===== src/rtl/keccak_rate_buffer.sv =====
// Keccak rate buffer: packs W-bit message words into a RATE_WORDS*W block
// for the permutation and serialises the squeezed digest back out in W-bit words.
//
// Ports:
//   Clock, Reset            rising-edge clock, async active-high reset
//   Din/Din_valid/Din_ready message word input handshake
//   Last_block              final-block flag, taken with the last word of a block
//   Block_out/Block_valid/Block_ready  assembled block to the permutation
//   Digest_in/Digest_valid  squeezed state from the permutation
//   Dout/Dout_valid/Dout_ready         digest word output handshake
module keccak_rate_buffer #(
  parameter int W          = 64,
  parameter int RATE_WORDS = 16,
  parameter int OUT_WORDS  = 4
) (
  input  logic                    Clock,
  input  logic                    Reset,
  input  logic [W-1:0]            Din,
  input  logic                    Din_valid,
  output logic                    Din_ready,
  input  logic                    Last_block,
  output logic [RATE_WORDS*W-1:0] Block_out,
  output logic                    Block_valid,
  input  logic                    Block_ready,
  input  logic [OUT_WORDS*W-1:0]  Digest_in,
  input  logic                    Digest_valid,
  output logic [W-1:0]            Dout,
  output logic                    Dout_valid,
  input  logic                    Dout_ready
);

  localparam int BW   = RATE_WORDS * W;
  localparam int DW   = OUT_WORDS * W;
  localparam int INW  = (RATE_WORDS > 1) ? $clog2(RATE_WORDS) : 1;
  localparam int OUTW = (OUT_WORDS > 1) ? $clog2(OUT_WORDS) : 1;

  localparam logic [INW-1:0]  IN_LAST  = INW'(RATE_WORDS - 1);
  localparam logic [OUTW-1:0] OUT_LAST = OUTW'(OUT_WORDS - 1);

  localparam logic [1:0] S_FILL  = 2'd0;
  localparam logic [1:0] S_FULL  = 2'd1;
  localparam logic [1:0] S_WAIT  = 2'd2;
  localparam logic [1:0] S_DRAIN = 2'd3;

  logic [1:0]      r_state;
  logic [BW-1:0]   r_data;
  logic [INW-1:0]  r_in_cnt;
  logic [OUTW-1:0] r_out_cnt;
  logic            r_last;

  logic [BW-1:0]   w_fill_data;
  logic [BW-1:0]   w_drain_data;
  logic            w_in_end;
  logic            w_out_end;

  // New word enters at the top; after a full block the first word
  // has walked down to the least significant lane.
  always_comb begin
    w_fill_data = r_data >> W;
    w_fill_data[BW-1 -: W] = Din;
  end

  assign w_drain_data = r_data >> W;
  assign w_in_end     = (r_in_cnt == IN_LAST);
  assign w_out_end    = (r_out_cnt == OUT_LAST);

  always_ff @(posedge Clock or posedge Reset) begin
    if (Reset) begin
      r_state   <= S_FILL;
      r_data    <= '0;
      r_in_cnt  <= '0;
      r_out_cnt <= '0;
      r_last    <= 1'b0;
    end else begin
      unique case (r_state)
        S_FILL: begin
          if (Din_valid) begin
            r_data <= w_fill_data;
            if (w_in_end) begin
              r_in_cnt <= '0;
              r_last   <= Last_block;
              r_state  <= S_FULL;
            end else begin
              r_in_cnt <= r_in_cnt + 1'b1;
            end
          end
        end
        S_FULL: begin
          if (Block_ready) begin
            r_state <= r_last ? S_WAIT : S_FILL;
          end
        end
        S_WAIT: begin
          // Only the low digest lanes are replaced; upper lanes are
          // don't-care while draining.
          if (Digest_valid) begin
            r_data[DW-1:0] <= Digest_in;
            r_out_cnt      <= '0;
            r_state        <= S_DRAIN;
          end
        end
        S_DRAIN: begin
          if (Dout_ready) begin
            r_data <= w_drain_data;
            if (w_out_end) begin
              r_out_cnt <= '0;
              r_last    <= 1'b0;
              r_state   <= S_FILL;
            end else begin
              r_out_cnt <= r_out_cnt + 1'b1;
            end
          end
        end
        default: r_state <= S_FILL;
      endcase
    end
  end

  assign Din_ready   = (r_state == S_FILL);
  assign Block_valid = (r_state == S_FULL);
  assign Dout_valid  = (r_state == S_DRAIN);
  assign Block_out   = r_data;
  assign Dout        = r_data[W-1:0];

endmodule


===== config.mk =====
export PLATFORM = ihp-sg13g2
export DESIGN_NAME = keccak_rate_buffer
export DESIGN_NICKNAME = d
export VERILOG_FILES = /design/src/rtl/keccak_rate_buffer.sv
export SDC_FILE = /design/constraint.sdc
export NUM_CORES = 2
export LEC_CHECK = 0
export BUFFER_PORTS_ARGS = -buffer_cell sg13g2_buf_2
export CORE_ASPECT_RATIO = 0.5
export CORE_MARGIN = 20
export CORE_UTILIZATION = 47
export CTS_BUF_LIST = sg13g2_buf_16
export DETAILED_ROUTE_END_ITERATION = 6
export GPL_ROUTABILITY_DRIVEN = 0
export HOLD_SLACK_MARGIN = 0.08
export PLACE_DENSITY = 0.78
export SYNTH_ARGS = -nofsm -noshare
export SYNTH_HDL_FRONTEND = slang
export SYNTH_SLANG_ARGS = --single-unit

===== constraint.sdc =====
create_clock -name Clock -period 18.6 [get_ports Clock]
set_clock_uncertainty 0.15 [all_clocks]
set_input_delay 1.86 -clock Clock [delete_from_list [all_inputs] [get_ports Clock]]
set_output_delay 1.86 -clock Clock [all_outputs]
set_load 0.05 [all_outputs]

=== Word level (Yosys, flattened, before mapping) ===
Cells that the tools add are included.

* Register bits after elaboration: 1033
* Input bits: 327
* Output and inout port bits: 1091
* Word-level logic and storage cells: 52

* Add/subtract/negate cells: 2
* Eq/ne operators: 11
* Mux-type cells: 23
* Reductions and logical operators: 10

{| class="wikitable"
|+ Operators by type and width
! operator !! number
|-
| 1024-bit two-way mux || 2
|-
| 768-bit case mux with 2 select lines || 1
|-
| 256-bit case mux with 3 select lines || 1
|-
| 256-bit two-way mux || 1
|-
| 2-bit two-way mux || 10
|-
| 2-bit by 1-bit inequality test with 1-bit output, second input constant || 4
|-
| 2-bit case mux with 4 select lines || 1
|-
| 2-bit equality test, second input constant || 3
|-
| 3-bit AND reduction || 2
|-
| 6-bit AND reduction || 1
|-
| 5-bit AND reduction || 1
|-
| 4-bit by 1-bit adder with 4-bit output, second input constant || 1
|-
| 4-bit equality test, second input constant || 1
|-
| 1-bit two-way mux || 4
|-
| 4-bit two-way mux || 1
|-
| 2-bit inequality test, second input constant || 2
|-
| 2-bit case mux with 2 select lines || 1
|-
| 4-bit AND reduction || 1
|-
| 2-bit nonzero test || 2
|-
| 3-bit nonzero test || 1
|-
| 2-bit by 1-bit adder with 2-bit output, second input constant || 1
|-
| 2-bit by 1-bit equality test with 1-bit output, second input constant || 1
|-
| 2-bit logical NOT || 1
|-
| 1-bit case mux with 2 select lines || 1
|-
| 2-bit AND reduction || 1
|}

=== Depth between registers and ports, before layout ===
* Word-level depth: 4
* Depth in mapped cells: 9
* Depth with buffers taken out: 3

=== Least setup slack after synthesis ===
No wires, ideal clock.

* Path kind: input -> register
* Start: input Dout_ready
* End: register r_data[256], in the netlist Block_out[256]
* Setup time: 124 ps
* Arrival time: 2625 ps
* Required time: 18326 ps
* Setup slack: 15702 ps
* Cell stages on the path: 8
* Path buffers: 5
* Path through: buf_8 -> and3_2 -> a21o_2 -> buf_8 -> buf_16 -> buf_16 -> buf_16 -> mux2_1

* Longest elaborated chain between the ends: 2

{| class="wikitable"
|+ Ends and longest elaborated chain
! item !! RTL line !! source
|-
| from (decl) || 29 || <nowiki>input logic Dout_ready</nowiki>
|-
| 2-bit by 1-bit inequality test with 1-bit output (no line) || -- ||
|-
| 3-bit AND reduction (no line) || -- ||
|-
| to (signal assigned) || 78 || <nowiki>r_data <= w_fill_data;</nowiki>
|-
| to (signal, indexed assignment) || 97 || <nowiki>r_data[DW-1:0] <= Digest_in;</nowiki>
|-
| to (signal assigned) || 104 || <nowiki>r_data <= w_drain_data;</nowiki>
|-
| to (decl) || 46 || <nowiki>logic [BW-1:0] r_data;</nowiki>
|}

No other way between the ends.
A chain may end at the register's enable or synchronous reset.

==> impl_metrics.py <==
metrics = {
    "sta": {
        "period_needed_ps": 4244,
        "whs_ps": 132.7,
        "setup_viol": 0,
        "fin_crit_sh": 0.2282,
        "clock.fmax_ghz": 0.2356,
        "max_slew_margin": 0.7959,
        "tns_ps": 0,
        "rsz0062_at_grt": "no",
        "hold_viol_final": 0,
        "drv_slew": 0,
        "fanout_violations": 1,
        "tightest_slew_ps": 511.6,
    },
    "clock_network": {
        "cts_sinks": 1033,
        "root_buffer": "buf_16",
        "cts_tree": "done",
        "clockBufferDepth": 4,
        "path_clk_slew_ps": 20,
        "clk-insertion-delay-late_ps": 420,
        "post-cts-setup-buffer-count": 0,
        "cts_resized": 0,
        "cts_buffers": 179,
        "postCtsHoldBufs": 0,
        "htree_levels": 5,
    },
    "layout": {
        "register_area_sq_um": 50610,
        "n_fill_cell": 7829,
        "final_net_count": 4815,
        "drive_gt1_frac": 0.3575,
        "area_growth_pct": 23.30,
        "design_area_sq_um": 98710,
        "multi_input_area_sq_um": 23680,
    },
    "yosys": {
        "ys_ff_latch": 1033,
        "ys_types": 28,
        "synth-seq-area-share": 0.6321,
        "synth_nets": 3048,
        "synthCells": 2721,
        "yosys_warnings": 1,
        "synthesis.area_sq_um": 80060,
        "syn_area_per_cell_sq_um": 29.42,
    },
    "worst_setup_path": {
        "worst_ep_required_time_ps": 18680,
        "reg2reg_to": "Block_out[43]$_DFFE_PP0P_",
        "critPathArrivalTime_ps": 4320,
        "worst_setup_path_end_kind": "asynchronous set/reset pin",
        "path_cells": "buf_2, inv_2, buf_1, buf_1, buf_1, buf_1, buf_1, buf_1, buf_1, buf_1, buf_1, buf_1",
        "cp-endpoint": "Block_out[798]$_DFFE_PP0P_",
        "r2r_cells": 11,
        "slowest_stage": "buf_1",
        "critPathKind": "in2async",
        "critPathLaunch": "Reset",
        "setup.worst_path.start_class": "primary input",
        "r2r_start": "r_state[0]$_DFFE_PP0P_",
        "crit_buf_inv": 12,
        "crit_cells": 12,
        "max_stage_delay_ps": 300,
        "cp_common_cell": "buf_1",
        "cp_max_fo": 8,
        "path_delay_family": "buffers and inverters",
        "rrSetupSlack_ps": 15350,
    },
    "grt": {
        "grt_pass1_wl_mm": 331.0,
        "grt_pass1_vias": 30950,
        "grt_max_degree": 17,
        "antenna_found_initial": 8,
        "track_usage": 0.1492,
        "overflow": 0,
    },
    "floorplanning": {
        "dieArea_sq_um": 207000,
        "fp.dieW_um": 623.7,
        "fp-row-count": 76,
        "core-area_sq_um": 167500,
        "die_height_um": 331.8,
        "initial_utilization": 0.4778,
        "nWellTaps": 0,
        "ios": 1418,
    },
    "drt": {
        "drt_iter0_drc": 2400,
        "wl_mm": 250.6,
        "first_pass_iters": 5,
        "drc": 0,
        "ant_nets": 0,
        "vias": 30960,
        "post_drt_wl_per_cell_um": 55.78,
        "viasPerCell": 6.890,
    },
    "place": {
        "place_hpwl_mm": 212.4,
        "placed_area_sq_um": 90430,
        "io_buffers": 1417,
    },
    "flow_run": {
        "drv_cap": 0,
    },
    "run_status": {
        "status": "finished, violations left",
        "violations": "fanout limit",
    },
    "power_and_ir_drop": {
        "leakagePower_nw": 5193,
        "power_w": 0.01078,
        "power.density_nw_per_um2": 109.2,
        "irDropWorstVdd_mv": 1.327,
    },
    "hold_path": {
        "holdCritPathClass": "reg2reg",
    },
}
cells in the final DEF, fill, tap and decap left out, drive strengths merged:
master and n:
buf 1999, mux2 1218, dfrbpq 1033, inv 72, nand3 70, o21ai 68, xnor2 4, antennanp 3
nor2 3, nand4 3, nand2 3, a21oi 3, nand2b 2, and2 2, a22oi 2, nor2b 2
a21o 2, and3 1, or4 1, a221oi 1, or2 1
cells by family after synthesis:
family / synth area share
DFF: 0.6321
xor gates and xnor gates: 0.0007252
buffers and inverters: 0.07214
muxes: 0.2760
and+or+nand+nor: 0.01006
AOI/OAI and AO/OA: 0.008906
worst min path at each step:
stage                               startpoint                    endpoint  slack, ps  cells after the start
floorplan              r_in_cnt[3]$_DFFE_PP0P_     r_in_cnt[3]$_DFFE_PP0P_        110                      1
finish                 r_in_cnt[3]$_DFFE_PP0P_     r_in_cnt[3]$_DFFE_PP0P_        130                      1
detailed placement     r_in_cnt[3]$_DFFE_PP0P_     r_in_cnt[3]$_DFFE_PP0P_        130                      1
global route           r_in_cnt[3]$_DFFE_PP0P_     r_in_cnt[3]$_DFFE_PP0P_        160                      1
CTS                 Block_out[726]$_DFFE_PP0P_  Block_out[662]$_DFFE_PP0P_        130                      1
global placement       r_in_cnt[3]$_DFFE_PP0P_     r_in_cnt[3]$_DFFE_PP0P_        120                      1
routing by layer:
layer   track usage  vias up  wire length [um]
Metal1            -    14000                 -
Metal2       0.3835    15780            137500
Metal3       0.2221     1153            102100
Metal4     0.006317       31             10570
Metal5    0.0004540        -               445
metrics by stage:
stage	setup WS, ps	cells	util
after detailed placement	14000	4307	0.5397
after CTS	14480	4490	0.5891
after global placement	14130	4307	0.5397
final	14360	4493	0.5891
after global routing	14310	4492	0.5891
after floorplan	7710	2721	-
state kept, by name (all words and copies together), names as in the netlist:
signal and cells:
Block_out 1024, r_out_cnt 2, r_in_cnt 4, r_last 1
r_state 2
report_power, final:
part	internal, W	switching [W]
combinational	0.00149	0.00237
clock	0.00142	0.000710
sequential	0.00417	0.000617
Yosys cell counts:
| master | count | area share |
|---|---|---|
| xnor2_1 | 4 | 0.00073 |
| buf_2 | 3 | 0.00034 |
| o21ai_1 | 68 | 0.0077 |
| inv_1 | 70 | 0.0048 |
| mux2_1 | 1218 | 0.28 |
| a21o_1 | 1 | 0.00016 |
| nor2b_2 | 1 | 0.00016 |
| nand2_1 | 3 | 0.00027 |
| a21oi_2 | 1 | 0.00018 |
| buf_8 | 70 | 0.021 |
| and2_1 | 2 | 0.00023 |
| nand4_1 | 3 | 0.00041 |
| a221oi_1 | 1 | 0.00018 |
| a21o_2 | 1 | 0.00018 |
| inv_2 | 1 | 0.000091 |
| a21oi_1 | 2 | 0.00023 |
| nor2b_1 | 1 | 0.00011 |
| nor2_1 | 3 | 0.00027 |
| buf_4 | 17 | 0.0031 |
| dfrbpq_1 | 1033 | 0.63 |
| buf_16 | 64 | 0.036 |
| or4_1 | 1 | 0.00018 |
| or2_1 | 1 | 0.00011 |
| and3_2 | 1 | 0.00016 |
| a22oi_1 | 2 | 0.00027 |
| buf_1 | 77 | 0.0070 |
| nand3_1 | 70 | 0.0079 |
| nand2b_1 | 2 | 0.00023 |
worst register-to-register path, stage by stage (launching register included):
cell      delay, ps
dfrbpq_1        230
nand2b_1        290
buf_1           260
buf_1           250
buf_1           260
buf_1           250
buf_1           270
buf_1           240
buf_1           260
buf_1           280
mux2_1          270
mux2_1          130
area by class of cell:
cell class / count / area share
timing repair buffer: 1817 / 0.1596
antenna: 3 / 0.0001654
multi-input combinational: 1386 / 0.2399
clock buffer: 182 / 0.08364
clock inverter: 1 / 0.00005515
inverter: 71 / 0.003952
sequential: 1033 / 0.5127
Power figures use the tool's default switching activity.
